[src/rtl/dec_ctrl_pkg.sv]
// Shared definitions for the countdown sequencer: controller state encoding
// and the width of the decrementer datapath.
package dec_ctrl_pkg;

  localparam int DEC_WIDTH = 16;

  typedef enum logic [1:0] {
    S_IDLE = 2'd0,
    S_RUN  = 2'd1,
    S_DONE = 2'd2
  } seqState_t;

endpackage

[src/rtl/dec16_core.sv]
// Combinational a-1 datapath built as a full-adder ripple of a + all-ones.
// borrow_out is high only when a is zero.
module dec16_core
  import dec_ctrl_pkg::*;
#(
  parameter int WIDTH = DEC_WIDTH
) (
  input  logic [WIDTH-1:0] a,
  output logic [WIDTH-1:0] dec_out,
  output logic             borrow_out
);

  logic [WIDTH:0] carry;

  assign carry[0] = 1'b0;

  // With b tied to 1 each full adder reduces to sum=~(a^c), cout=a|c.
  for (genvar i = 0; i < WIDTH; i++) begin : gRipple
    assign dec_out[i]   = ~(a[i] ^ carry[i]);
    assign carry[i + 1] = a[i] | carry[i];
  end

  assign borrow_out = ~carry[WIDTH];

endmodule

[src/rtl/countdown_sequencer.sv]
// Loadable countdown timer stepping a count through dec16_core once per prescaled tick.
// Define AUTO_RELOAD_EN to restart from the last loaded value after each done pulse.
module countdown_sequencer
  import dec_ctrl_pkg::*;
#(
  parameter int WIDTH    = DEC_WIDTH,
  parameter int PRESCALE = 1
) (
  input  logic             clk,
  input  logic             rst,
  input  logic             start,
  input  logic             abort,
  input  logic [WIDTH-1:0] load_val,
  output logic [WIDTH-1:0] count,
  output logic             busy,
  output logic             done
);

  localparam int PRESC_W = (PRESCALE > 1) ? $clog2(PRESCALE) : 1;
  localparam logic [PRESC_W-1:0] PRESC_LAST = PRESC_W'(PRESCALE - 1);

  seqState_t          state;
  logic [PRESC_W-1:0] presc;
  logic [WIDTH-1:0]   decOut;
  logic               borrowOut;
`ifdef AUTO_RELOAD_EN
  logic [WIDTH-1:0]   reload;
`endif

  dec16_core #(.WIDTH(WIDTH)) uDec (
    .a          (count),
    .dec_out    (decOut),
    .borrow_out (borrowOut)
  );

  always_ff @(posedge clk) begin
    if (rst) begin
      state <= S_IDLE;
      count <= '0;
      presc <= '0;
      busy  <= 1'b0;
      done  <= 1'b0;
`ifdef AUTO_RELOAD_EN
      reload <= '0;
`endif
    end else begin
      done <= 1'b0;
      unique case (state)
        S_IDLE: begin
          if (start && !abort) begin
            count <= load_val;
            presc <= '0;
            busy  <= 1'b1;
`ifdef AUTO_RELOAD_EN
            reload <= load_val;
`endif
            if (load_val == '0) begin
              state <= S_DONE;
              done  <= 1'b1;
            end else begin
              state <= S_RUN;
            end
          end
        end
        S_RUN: begin
          // abort outranks the terminal step; a borrow here means the count was corrupted.
          if (abort || borrowOut) begin
            state <= S_IDLE;
            busy  <= 1'b0;
          end else if (presc == PRESC_LAST) begin
            presc <= '0;
            count <= decOut;
            if (decOut == '0) begin
              state <= S_DONE;
              done  <= 1'b1;
            end
          end else begin
            presc <= presc + PRESC_W'(1);
          end
        end
        S_DONE: begin
          state <= S_IDLE;
          busy  <= 1'b0;
`ifdef AUTO_RELOAD_EN
          if (!abort && reload != '0) begin
            count <= reload;
            presc <= '0;
            state <= S_RUN;
            busy  <= 1'b1;
          end
`endif
        end
        default: begin
          state <= S_IDLE;
          busy  <= 1'b0;
        end
      endcase
    end
  end

endmodule

[config.mk]
export PLATFORM = asap7
export DESIGN_NAME = countdown_sequencer
export DESIGN_NICKNAME = d
export VERILOG_FILES = /design/src/rtl/dec_ctrl_pkg.sv /design/src/rtl/dec16_core.sv /design/src/rtl/countdown_sequencer.sv
export SDC_FILE = /design/constraint.sdc
export NUM_CORES = 1
export LEC_CHECK = 0
export ABC_CLOCK_PERIOD_IN_PS = 470
export BUFFER_PORTS_ARGS = -buffer_cell BUFx2_ASAP7_75t_R
export CORE_MARGIN = 1.5
export CORE_UTILIZATION = 54
export CORNER = TC
export CTS_CLUSTER_DIAMETER = 15
export DETAILED_ROUTE_END_ITERATION = 8
export GPL_TIMING_DRIVEN = 0
export HOLD_SLACK_MARGIN = 2.0
export PLACE_DENSITY = 0.78
export RECOVER_POWER = 100
export SYNTH_ARGS = -nofsm -noshare
export SYNTH_HDL_FRONTEND = slang
export SYNTH_HIERARCHICAL = 1
export SYNTH_MINIMUM_KEEP_SIZE = 0
export SYNTH_SLANG_ARGS = --single-unit
[constraint.sdc]
# times in ps, capacitances in fF
create_clock -name clk -period 470 [get_ports clk]
set_clock_uncertainty 15 [all_clocks]
set_input_delay 94 -clock clk [delete_from_list [all_inputs] [get_ports clk]]
set_output_delay 94 -clock clk [all_outputs]
set_load 5 [all_outputs]
==> results of run 1 <==
## sequential cells by signal, indices dropped and copies added, names as in the netlist
signal	flops
busy	1
count	16
done	1
state	2
## kinds of logic after synthesis
logic type | Yosys count | synth area share
xor gates and xnor gates | 11 | 0.0858
and+or+nand+nor | 70 | 0.311
AOI/OAI and AO/OA | 42 | 0.217
DFF | 20 | 0.279
buffers and inverters | 36 | 0.107
## final timing paths
check,startpoint,endpoint,cells past startpoint
max,count[2],state[1],10
min,busy,busy,2
max reg2reg,count[2],state[1],10
min reg2reg,busy,busy,2
## synth_stat cells (all sizes together)
cell type	n	area share
AO211	1	0.011
AOI21	1	0.0056
BUF	12	0.056
OR3	6	0.025
OA33	1	0.0070
AND3	16	0.067
AO32	1	0.0056
XNOR2	11	0.086
OAI21	4	0.022
DFFHQN	20	0.28
NAND2	24	0.10
OA21	1	0.0049
INV	24	0.052
AO21	17	0.071
OA211	16	0.089
AND4	2	0.0098
OR4	9	0.045
OR2	4	0.017
NOR2	3	0.013
OR5	6	0.033
## through the flow
| step | power [µW] | util |
|---|---|---|
| after floorplan | 146 | - |
| after global placement | 161 | 0.681 |
| after detailed placement | 162 | 0.681 |
| after global routing | 191 | 0.699 |
| after CTS | 183 | 0.687 |
| final | 185 | 0.699 |
## area by class of cell
type | instances | area, µm²
plain buffers | 12 | 1.09
clock buffers | 3 | 0.219
fillers | 228 | 11.0
inverters | 24 | 1.12
multi-input cells | 123 | 12.8
flip-flops and latches | 20 | 5.83
well taps | 44 | 1.28
repair buffers | 43 | 3.21
## layer usage
metal | part of all wire | track usage | wire length, µm | up-vias
M7 | 0 | 0 | 0 | -
M6 | 0 | 0 | 0 | 0
M5 | 0.047 | 0.0264 | 23 | 0
M4 | 0.095 | 0.0265 | 47 | 27
M3 | 0.46 | 0.130 | 226 | 122
M2 | 0.40 | 0.152 | 196 | 922
M1 | - | - | - | 715
## timing repair
action / 4_1_cts / 5_1_grt
setup endpoints to repair: 1 / 2
setup buffers: 0 / 6
gates resized for setup: 1 / 2
## power breakdown
group	internal [µW]	switching [µW]	leakage, µW	total (µW)
Sequential	58.2	3.71	0.00449	61.9
Combinational	49.2	51.9	0.0171	101
Clock	6.70	15.2	0.000205	21.9
## worst register-to-register path: cells and delay by family, from the launching register on
| kind | cells | stage delay (ps) |
|---|---|---|
| xor+xnor | 1 | 24 |
| simple gates | 6 | 259 |
| buf+inv | 2 | 41 |
| compound gates | 1 | 47 |
| flops | 1 | 63 |
==> qor.log, run 1 <==
INFO  critical_path  regToRegSetupSlack=9ps
INFO  job            max_cap_viol_count=0
INFO  cts            htree_num_levels=1
INFO  floorplan      std_cell_rows=22
INFO  placement      dp.final_hpwl=380µm
INFO  global_route   grt_ovf=0
INFO  global_route   grt_start_max_net_pins=11
INFO  synthesis      synthCells=179
INFO  timing         maxClockFrequency=2.17GHz
INFO  global_route   vias_in_the_first_global_route=1754
INFO  worst_hold_path min-delay-path-class=flip-flop to flip-flop
INFO  timing         fin_worst_hold_slack=59.1ps
INFO  status         status=finished, final reports clean
INFO  synthesis      syn-cell-area=20.9µm²
INFO  timing         post_layout_minimum_cycle_time=461ps
INFO  timing         final.period_utilization=0.982
INFO  floorplan      die_x=9.22µm
INFO  global_route   wire_length_of_the_first_global_routing_pass=779µm
INFO  cells_and_area num_antenna_cells=0
INFO  cts            cts_tree=done
INFO  cells_and_area most_frequent_standard_cell_in_the_layout_excluding_fill_and_tap_cells=BUFx2_ASAP7_75t_R
INFO  routing        firstDrtPassIters=3
INFO  synthesis      post_synthesis_sequential_area_ratio=0.279
INFO  cts            clk_pin_slew_worst_paths=35ps
INFO  placement      dpl_worst_slack=1.24ps
INFO  synthesis      yosysWarnings=33
INFO  placement      placed_cells=260
INFO  timing         timing.final.hold_violations=0
INFO  critical_path  worstPathRequired=490ps
INFO  routing        route.antenna.remaining_nets=0
INFO  cells_and_area final-instance-count-excl-fill=269
INFO  synthesis      synth.ff_latch_count=20
INFO  placement      placedInstanceArea=24.9µm²
INFO  floorplan      die-area=85.0µm²
INFO  timing         grt_setup_unrepaired=no
INFO  cts            cts_buffers=3
INFO  synthesis      syn-num-nets=199
INFO  floorplan      design.portCount=38
INFO  cells_and_area total_nets_final=247
INFO  placement      place_congestion=0.502
INFO  synthesis      synth_area_per_cell=0.117µm²
INFO  critical_path  crit_type=flip-flop to flip-flop
INFO  critical_path  crit_path_top_delay_cell=DFFHQNx1_ASAP7_75t_R
INFO  cells_and_area drive_gt1_frac=0.427
INFO  timing         tightestPinTransition=54.1ps
INFO  timing         relSlewSlack=0.831
INFO  cts            hold_buffers_post_cts=0
INFO  routing        initialDrtViolationCount=51
INFO  timing         finalSetupViolCount=0
INFO  routing        finalWirelength=494µm
INFO  cts            clock-sinks=20
INFO  critical_path  timing.critical_path.from_type=flip-flop
INFO  global_route   grt_util_all_layers=0.0687
INFO  timing         slew_viol_final=0
INFO  cts            clkLatencyLatePin=47ps
INFO  routing        detail_route.wl_per_cell=1.84µm
INFO  routing        drc=0
INFO  synthesis      synth_cell_type_count=24
INFO  floorplan      initial_utilization=0.571
INFO  floorplan      fp.dieH=9.22µm
INFO  timing         totalNegativeSetupSlack=0ps
INFO  cts            cts_max_path_buffers=2
INFO  critical_path  setup.worst_path.end_class=flip-flop
INFO  critical_path  path_max_fanout=8
INFO  pwr            total_leakage_power=0.0218µW
INFO  critical_path  crit_path_cell_trace=INVx2, OR4x2, OR5x1, BUFx6f, OR4x2, XNOR2x1, OR4x1, OR5x1, OA33x2, NOR2x1
INFO  routing        detailed_route_via_count=1786
INFO  critical_path  cp.buffers_inverters=2
INFO  cells_and_area mostFrequentLayoutCells=BUFx2_ASAP7_75t_R (50), NAND2x1_ASAP7_75t_R (24), INVx1_ASAP7_75t_R (20), DFFHQNx1_ASAP7_75t_R (20), AO21x1_ASAP7_75t_R (17)
INFO  cells_and_area fin_area=25.6µm²
INFO  critical_path  worst_path_largest_cell_delay=63ps
INFO  timing         worst_case_setup_margin_in_the_final_layout=8.64ps
INFO  pwr            ir_worst_vdd=2020µV
INFO  critical_path  path_delay_family=simple AND/OR/NAND/NOR gates
INFO  routing        drt-vias-per-instance=6.64
INFO  critical_path  worstPathArrival=481ps
INFO  cts            cts.root.buffer_cell=BUFx2_ASAP7_75t_R
INFO  pwr            power.density=7230nW/µm²
INFO  placement      port_buffers=37
INFO  cells_and_area area_delta_synth_final=22.4%
INFO  floorplan      floorplan.core_area=36.6µm²
Power figures use the tool's default switching activity.
==> inputs of run 2 (changes only) <==
--- a/config.mk
+++ b/config.mk
@@ -8,13 +8,14 @@
 export ABC_CLOCK_PERIOD_IN_PS = 470
 export BUFFER_PORTS_ARGS = -buffer_cell BUFx2_ASAP7_75t_R
 export CORE_MARGIN = 1.5
-export CORE_UTILIZATION = 54
+export CORE_UTILIZATION = 56
 export CORNER = TC
+export CTS_BUF_LIST = BUFx8_ASAP7_75t_R
 export CTS_CLUSTER_DIAMETER = 15
 export DETAILED_ROUTE_END_ITERATION = 8
 export GPL_TIMING_DRIVEN = 0
 export HOLD_SLACK_MARGIN = 2.0
-export PLACE_DENSITY = 0.78
+export PLACE_DENSITY = 0.8
 export RECOVER_POWER = 100
 export SYNTH_ARGS = -nofsm -noshare
 export SYNTH_HDL_FRONTEND = slang
==> qor.log, run 2 (synthesis results as in run 1) <==
INFO  routing        firstDrtPassIters=3 [unchanged]
INFO  cts            cts.root.buffer_cell=BUFx8_ASAP7_75t_R
INFO  timing         final.period_utilization=0.981 [about the same]
INFO  pwr            power.density=7830nW/µm² [+8.3%]
INFO  timing         worst_case_setup_margin_in_the_final_layout=9.03ps [+0.390 ps]
INFO  cts            clk_pin_slew_worst_paths=16ps [-20 ps]
INFO  worst_hold_path hold_wc_startpoint=busy
INFO  placement      placedInstanceArea=24.9µm² [unchanged]
INFO  placement      dpl_worst_slack=-0.479ps [-1.72 ps]
INFO  pwr            total_leakage_power=0.0218µW [about the same]
INFO  timing         tightestPinTransition=55.8ps [+1.66 ps]
INFO  routing        detailed_route_via_count=1821 [+2.0%]
INFO  placement      dp.final_hpwl=376µm [-1.0%]
INFO  timing         slew_viol_final=0 [unchanged]
INFO  floorplan      std_cell_rows=22 [unchanged]
INFO  floorplan      initial_utilization=0.582 [+0.0102]
INFO  routing        route.antenna.remaining_nets=0 [unchanged]
INFO  cells_and_area mostFrequentLayoutCells=BUFx2_ASAP7_75t_R (46), NAND2x1_ASAP7_75t_R (24), DFFHQNx1_ASAP7_75t_R (20)
INFO  timing         grt_setup_unrepaired=no
INFO  worst_hold_path worst_hold_path_stage_count=2 [unchanged]
INFO  cts            htree_num_levels=1 [unchanged]
INFO  cts            clock-sinks=20 [unchanged]
INFO  cells_and_area total_nets_final=243 [-1.6%]
INFO  floorplan      floorplan.core_area=35.9µm² [-1.8%]
INFO  cts            cts_buffers=3 [unchanged]
INFO  global_route   grt_util_all_layers=0.0742 [+0.00541]
INFO  global_route   grt_ovf=0 [unchanged]
INFO  worst_hold_path min-delay-path-class=flip-flop to flip-flop
INFO  critical_path  regToRegStartpoint=count[1]
INFO  floorplan      die_x=9.11µm [-1.2%]
INFO  placement      place_congestion=0.506 [+0.86%]
INFO  routing        detail_route.wl_per_cell=1.82µm [-0.75%]
INFO  floorplan      die-area=83.0µm² [-2.4%]
INFO  cells_and_area register_ranked_first_by_flip_flop_count=count
INFO  critical_path  path_max_fanout=8 [unchanged]
INFO  cells_and_area fin_area=25.6µm² [about the same]
INFO  critical_path  setup.worst_path.end_class=flip-flop
INFO  floorplan      design.portCount=38 [unchanged]
INFO  floorplan      fp.dieH=9.11µm [-1.2%]
INFO  critical_path  worstPathRequired=489ps [about the same]
INFO  cells_and_area reg.largest.list=count x16, state x2
INFO  critical_path  r2r.worst_path.cells=10 [unchanged]
INFO  timing         fin_worst_hold_slack=59.7ps [+0.597 ps]
INFO  cts            clkLatencyLatePin=45ps [-2 ps]
INFO  cts            hold_buffers_post_cts=0 [unchanged]
INFO  cells_and_area area_delta_synth_final=22.3% [about the same]
INFO  cts            cts_max_path_buffers=2 [unchanged]
INFO  job            max_cap_viol_count=0 [unchanged]
INFO  timing         post_layout_minimum_cycle_time=461ps [-0.390 ps]
INFO  cells_and_area drive_gt1_frac=0.421 [-0.00585]
INFO  placement      port_buffers=37 [unchanged]
INFO  timing         relSlewSlack=0.826 [-0.00518]
INFO  routing        drt-vias-per-instance=6.87 [+3.5%]
INFO  critical_path  timing.critical_path.from_type=flip-flop
INFO  routing        drc=0 [unchanged]
INFO  global_route   vias_in_the_first_global_route=1705 [-2.8%]
INFO  critical_path  worst_setup_path_startpoint=count[1]
INFO  pwr            ir_worst_vdd=2450µV [+21%]
INFO  pwr            fin_total_pwr=200µW [+8.3%]
INFO  timing         totalNegativeSetupSlack=0ps [unchanged]
INFO  cells_and_area largest_register_ffs=16 [unchanged]
INFO  global_route   grt_start_max_net_pins=11 [unchanged]
INFO  cts            cts_tree=done
INFO  critical_path  worstPathArrival=480ps [about the same]
INFO  routing        initialDrtViolationCount=35 [-31%]
INFO  timing         maxClockFrequency=2.17GHz [about the same]
INFO  cells_and_area num_antenna_cells=0 [unchanged]
INFO  cells_and_area fill_cells=215 [-5.7%]
INFO  timing         finalSetupViolCount=0 [unchanged]
INFO  timing         timing.final.hold_violations=0 [unchanged]
INFO  critical_path  crit_type=flip-flop to flip-flop
INFO  status         status=finished, final reports clean
INFO  routing        finalWirelength=483µm [-2.2%]
INFO  global_route   wire_length_of_the_first_global_routing_pass=763µm [-2.1%]
INFO  cells_and_area most_frequent_standard_cell_in_the_layout_excluding_fill_and_tap_cells=BUFx2_ASAP7_75t_R
[run 2: cell count changes in the layout (fill, tap and decap cells not counted)]
cell / change
BUFx2_ASAP7_75t_R: -4
BUFx3_ASAP7_75t_R: -3
BUFx8_ASAP7_75t_R: +3
INVx1_ASAP7_75t_R: -1
INVx2_ASAP7_75t_R: +1
[run 2: area by class of cell]
type,instances,area (µm²),share of cell area
timing repair buffer,39,2.87,0.112
tap,44,1.28,0.0502
clock buffer,3,0.525,0.0205
buffer,12,1.09,0.0428
inverter,24,1.14,0.0445
sequential,20,5.83,0.228
multi-input combinational,123,12.8,0.501
[run 2: worst paths after layout]
kind	endpoint	slack, ps
setup / recovery	done	9
hold / removal	busy	60
setup reg to reg	done	9
hold reg to reg	busy	60
[run 2: where the power goes]
part / total (µW) / leakage (µW) / internal (µW) / switching (µW)
clock network: 37.9 / 0.000716 / 21.8 / 16.1
registers: 62.8 / 0.00449 / 58.9 / 3.94
logic: 99.4 / 0.0166 / 47.9 / 51.5
[run 2: per-stage QoR]
step	std cells	util
finish	265	0.711
global route	265	0.711
CTS	263	0.707
detailed placement	260	0.693
global placement	260	0.693
floorplan	179	-
[run 2: what timing repair did]
action / 4_1_cts / 5_1_grt
endpoints found under the setup margin: 0 / 2
setup buffers: 0 / 2
hold endpoints to repair: 0 / 0
gates resized for setup: 0 / 3
[run 2: per-layer routing]
layer / vias to the layer above / track usage / wire, µm
M6: 0 / 0 / 0
M7: - / 0 / 0
M2: 940 / 0.161 / 173
M1: 708 / - / -
M4: 28 / 0.0270 / 61
M5: 0 / 0.0276 / 25
M3: 145 / 0.145 / 222
[run 2: critical path, cell delays in order (launching register included)]
cell,delay [ps]
DFFHQNx1_ASAP7_75t_R,61
INVx2_ASAP7_75t_R,15
OR4x2_ASAP7_75t_R,54
OR5x1_ASAP7_75t_R,55
BUFx6f_ASAP7_75t_R,25
OR4x2_ASAP7_75t_R,48
XNOR2x1_ASAP7_75t_R,24
OR4x1_ASAP7_75t_R,37
OR5x1_ASAP7_75t_R,53
OA33x2_ASAP7_75t_R,48
NOR2x1_ASAP7_75t_R,13
==> inputs of run 3 (changes only) <==
--- a/config.mk
+++ b/config.mk
@@ -7,15 +7,18 @@
 export LEC_CHECK = 0
 export ABC_CLOCK_PERIOD_IN_PS = 470
 export BUFFER_PORTS_ARGS = -buffer_cell BUFx2_ASAP7_75t_R
+export CELL_PAD_IN_SITES_DETAIL_PLACEMENT = 0
+export CELL_PAD_IN_SITES_GLOBAL_PLACEMENT = 2
+export CORE_ASPECT_RATIO = 2
 export CORE_MARGIN = 1.5
-export CORE_UTILIZATION = 56
+export CORE_UTILIZATION = 34
 export CORNER = TC
 export CTS_BUF_LIST = BUFx8_ASAP7_75t_R
 export CTS_CLUSTER_DIAMETER = 15
 export DETAILED_ROUTE_END_ITERATION = 8
 export GPL_TIMING_DRIVEN = 0
 export HOLD_SLACK_MARGIN = 2.0
-export PLACE_DENSITY = 0.8
+export PLACE_DENSITY = 0.79
 export RECOVER_POWER = 100
 export SYNTH_ARGS = -nofsm -noshare
 export SYNTH_HDL_FRONTEND = slang
==> qor.log, run 3 (synthesis results as in run 1) <==
INFO  cells_and_area area_delta_synth_final=29.4%
INFO  status         status=finished, final reports clean
INFO  placement      dp.final_hpwl=443µm [+18%]
INFO  routing        drt-vias-per-instance=5.73 [-17%]
INFO  cts            htree_num_levels=1 [unchanged]
INFO  cts            cts_max_path_buffers=2 [unchanged]
INFO  cells_and_area fill_cells=351 [+63%]
INFO  cts            clkLatencyLatePin=45ps [about the same]
INFO  timing         maxClockFrequency=2.17GHz [about the same]
INFO  critical_path  setup.worst_path.end_class=flip-flop
INFO  timing         grt_setup_unrepaired=no
INFO  critical_path  timing.critical_path.mode_cell=OR5x1_ASAP7_75t_R
INFO  cts            hold_buffers_post_cts=0 [unchanged]
INFO  cts            cts_tree=done
INFO  critical_path  worstPathArrival=480ps [about the same]
INFO  placement      place_congestion=0.514 [+1.4%]
INFO  critical_path  cp.buffers_inverters=2 [unchanged]
INFO  job            max_cap_viol_count=0 [unchanged]
INFO  floorplan      floorplan.core_area=59.5µm² [+66%]
INFO  global_route   vias_in_the_first_global_route=1733 [+1.6%]
INFO  worst_hold_path hold_wc_startpoint=busy
INFO  cells_and_area drive_gt1_frac=0.431 [+0.0103]
INFO  cells_and_area total_nets_final=246 [+1.2%]
INFO  cts            clock-sinks=20 [unchanged]
INFO  timing         relSlewSlack=0.832 [+0.00642]
INFO  routing        finalWirelength=548µm [+13%]
INFO  placement      port_buffers=37 [unchanged]
INFO  critical_path  worstReg2RegEnd=done
INFO  placement      placed_cells=296 [+14%]
INFO  timing         timing.final.hold_violations=0 [unchanged]
INFO  cells_and_area largest_register_ffs=16 [unchanged]
INFO  critical_path  worstPathRequired=489ps [about the same]
INFO  routing        initialDrtViolationCount=19 [-46%]
INFO  timing         tightestPinTransition=53.7ps [-2.05 ps]
INFO  floorplan      die_x=8.54µm [-6.2%]
INFO  floorplan      die-area=120µm² [+45%]
INFO  routing        drc=0 [unchanged]
INFO  critical_path  r2r.worst_path.cells=10 [unchanged]
INFO  timing         slew_viol_final=0 [unchanged]
INFO  cells_and_area reg.largest.list=count x16, state x2
INFO  worst_hold_path worst_hold_path_stage_count=2 [unchanged]
INFO  routing        routedLengthm2=161µm [-6.9%]
INFO  cells_and_area final-instance-count-excl-fill=305 [+15%]
INFO  cells_and_area most_frequent_standard_cell_in_the_layout_excluding_fill_and_tap_cells=BUFx2_ASAP7_75t_R
INFO  floorplan      std_cell_rows=40 [+82%]
INFO  global_route   grt_ovf=0 [unchanged]
INFO  routing        firstDrtPassIters=3 [unchanged]
INFO  critical_path  path_delay_family=simple AND/OR/NAND/NOR gates
INFO  timing         final.period_utilization=0.981 [about the same]
INFO  routing        detail_route.wl_per_cell=1.80µm [-1.4%]
INFO  critical_path  regToRegSetupSlack=9ps [about the same]
INFO  floorplan      initial_utilization=0.351 [-0.230]
INFO  worst_hold_path min-delay-path-class=flip-flop to flip-flop
INFO  critical_path  crit_type=flip-flop to flip-flop
INFO  cells_and_area mostFrequentLayoutCells=BUFx2_ASAP7_75t_R (46), NAND2x1_ASAP7_75t_R (24), DFFHQNx1_ASAP7_75t_R (20)
INFO  timing         fin_worst_hold_slack=57.7ps [-1.92 ps]
INFO  global_route   wire_length_of_the_first_global_routing_pass=844µm [+11%]
INFO  critical_path  crit_path_cell_trace=INVx2, OR4x2, OR5x1, BUFx6f, OR3x1, XNOR2x2, OR4x1, OR5x1, OA33x2, NOR2x1
INFO  pwr            ir_worst_vdd=2950µV [+20%]
INFO  floorplan      fp.dieH=14.1µm [+55%]
INFO  cells_and_area register_ranked_first_by_flip_flop_count=count
INFO  cts            cts.root.buffer_cell=BUFx8_ASAP7_75t_R
INFO  critical_path  path_max_fanout=8 [unchanged]
INFO  worst_hold_path timing.hold.worst_endpoint=busy
INFO  routing        route.antenna.remaining_nets=0 [unchanged]
INFO  critical_path  regToRegStartpoint=count[1]
INFO  cells_and_area num_antenna_cells=0 [unchanged]
INFO  critical_path  crit_path_top_delay_cell=DFFHQNx1_ASAP7_75t_R
INFO  global_route   grt_util_all_layers=0.0567 [-0.0175]
INFO  timing         totalNegativeSetupSlack=0ps [unchanged]
INFO  timing         finalSetupViolCount=0 [unchanged]
INFO  pwr            power.density=7770nW/µm² [-0.82%]
INFO  floorplan      design.portCount=38 [unchanged]
INFO  critical_path  worst_path_largest_cell_delay=60ps [about the same]
INFO  routing        m4WireLength=38µm [-38%]
INFO  timing         post_layout_minimum_cycle_time=461ps [+0.0334 ps]
INFO  routing        detailed_route_via_count=1748 [-4.0%]
INFO  cts            clk_pin_slew_worst_paths=16ps [about the same]
INFO  pwr            total_leakage_power=0.0224µW [+3.1%]
INFO  routing        routed-wl-m3=320µm [+44%]
INFO  cts            cts_buffers=3 [unchanged]
INFO  global_route   grt_start_max_net_pins=12 [+1]
INFO  critical_path  timing.critical_path.from_type=flip-flop
## run 3: cell count changes in the layout (fill, tap and decap cells not counted), sizes merged
cell  previous run  this run
BUF             54        58
## run 3: final cells by class
type / instances / area [µm²] / area share
multi-input combinational: 123 / 12.8 / 0.474
sequential: 20 / 5.83 / 0.216
timing repair buffer: 42 / 3.13 / 0.116
tap: 80 / 2.33 / 0.0863
inverter: 24 / 1.14 / 0.0420
buffer: 12 / 1.09 / 0.0404
clock buffer: 4 / 0.700 / 0.0259
## run 3: tightest hold or removal path, delay by kind of cell (launching register included)
family | cells | cell delay [ps]
AO/OA/AOI/OAI | 2 | 33
flip-flops | 1 | 54
## run 3: per-layer routing
layer | GRT usage | part of all wire | vias to the layer above
M7 | 0 | 0 | -
M6 | 0 | 0 | 0
M5 | 0.0225 | 0.051 | 0
M4 | 0.0163 | 0.069 | 25
M3 | 0.139 | 0.58 | 73
M2 | 0.0908 | 0.29 | 935
M1 | - | - | 715
## run 3: repair_timing
action | CTS | global route
setup buffers | 0 | 5
resized for setup | 0 | 3
endpoints found under the setup margin | 0 | 2
## run 3: worst max-delay path by stage
stage / start / endpoint / cells after the start
3_5_place_dp: count[1] / done / 10
3_3_place_gp: count[1] / done / 10
5_1_grt: count[1] / done / 10
2_1_floorplan: count[1] / done / 10
6_report: count[1] / done / 10
4_1_cts: count[1] / done / 10
## run 3: per-stage QoR
stage | area, µm² | power [µW] | setup slack (ps) | utilization
after global routing | 27.0 | 217 | 0.266 | 0.455
after global placement | 25.9 | 163 | 0.809 | 0.436
after floorplan | 20.9 | 146 | 0.615 | -
final | 27.0 | 210 | 9.00 | 0.455
after CTS | 26.6 | 209 | 1.79 | 0.448
after detailed placement | 25.9 | 163 | -1.45 | 0.436
## run 3: report_power, final
group	switching (µW)	leakage, µW	internal (µW)
registers	3.84	0.00449	58.8
logic	52.1	0.0170	48.9
clock network	17.5	0.000955	28.9
total	73.4	0.0224	137
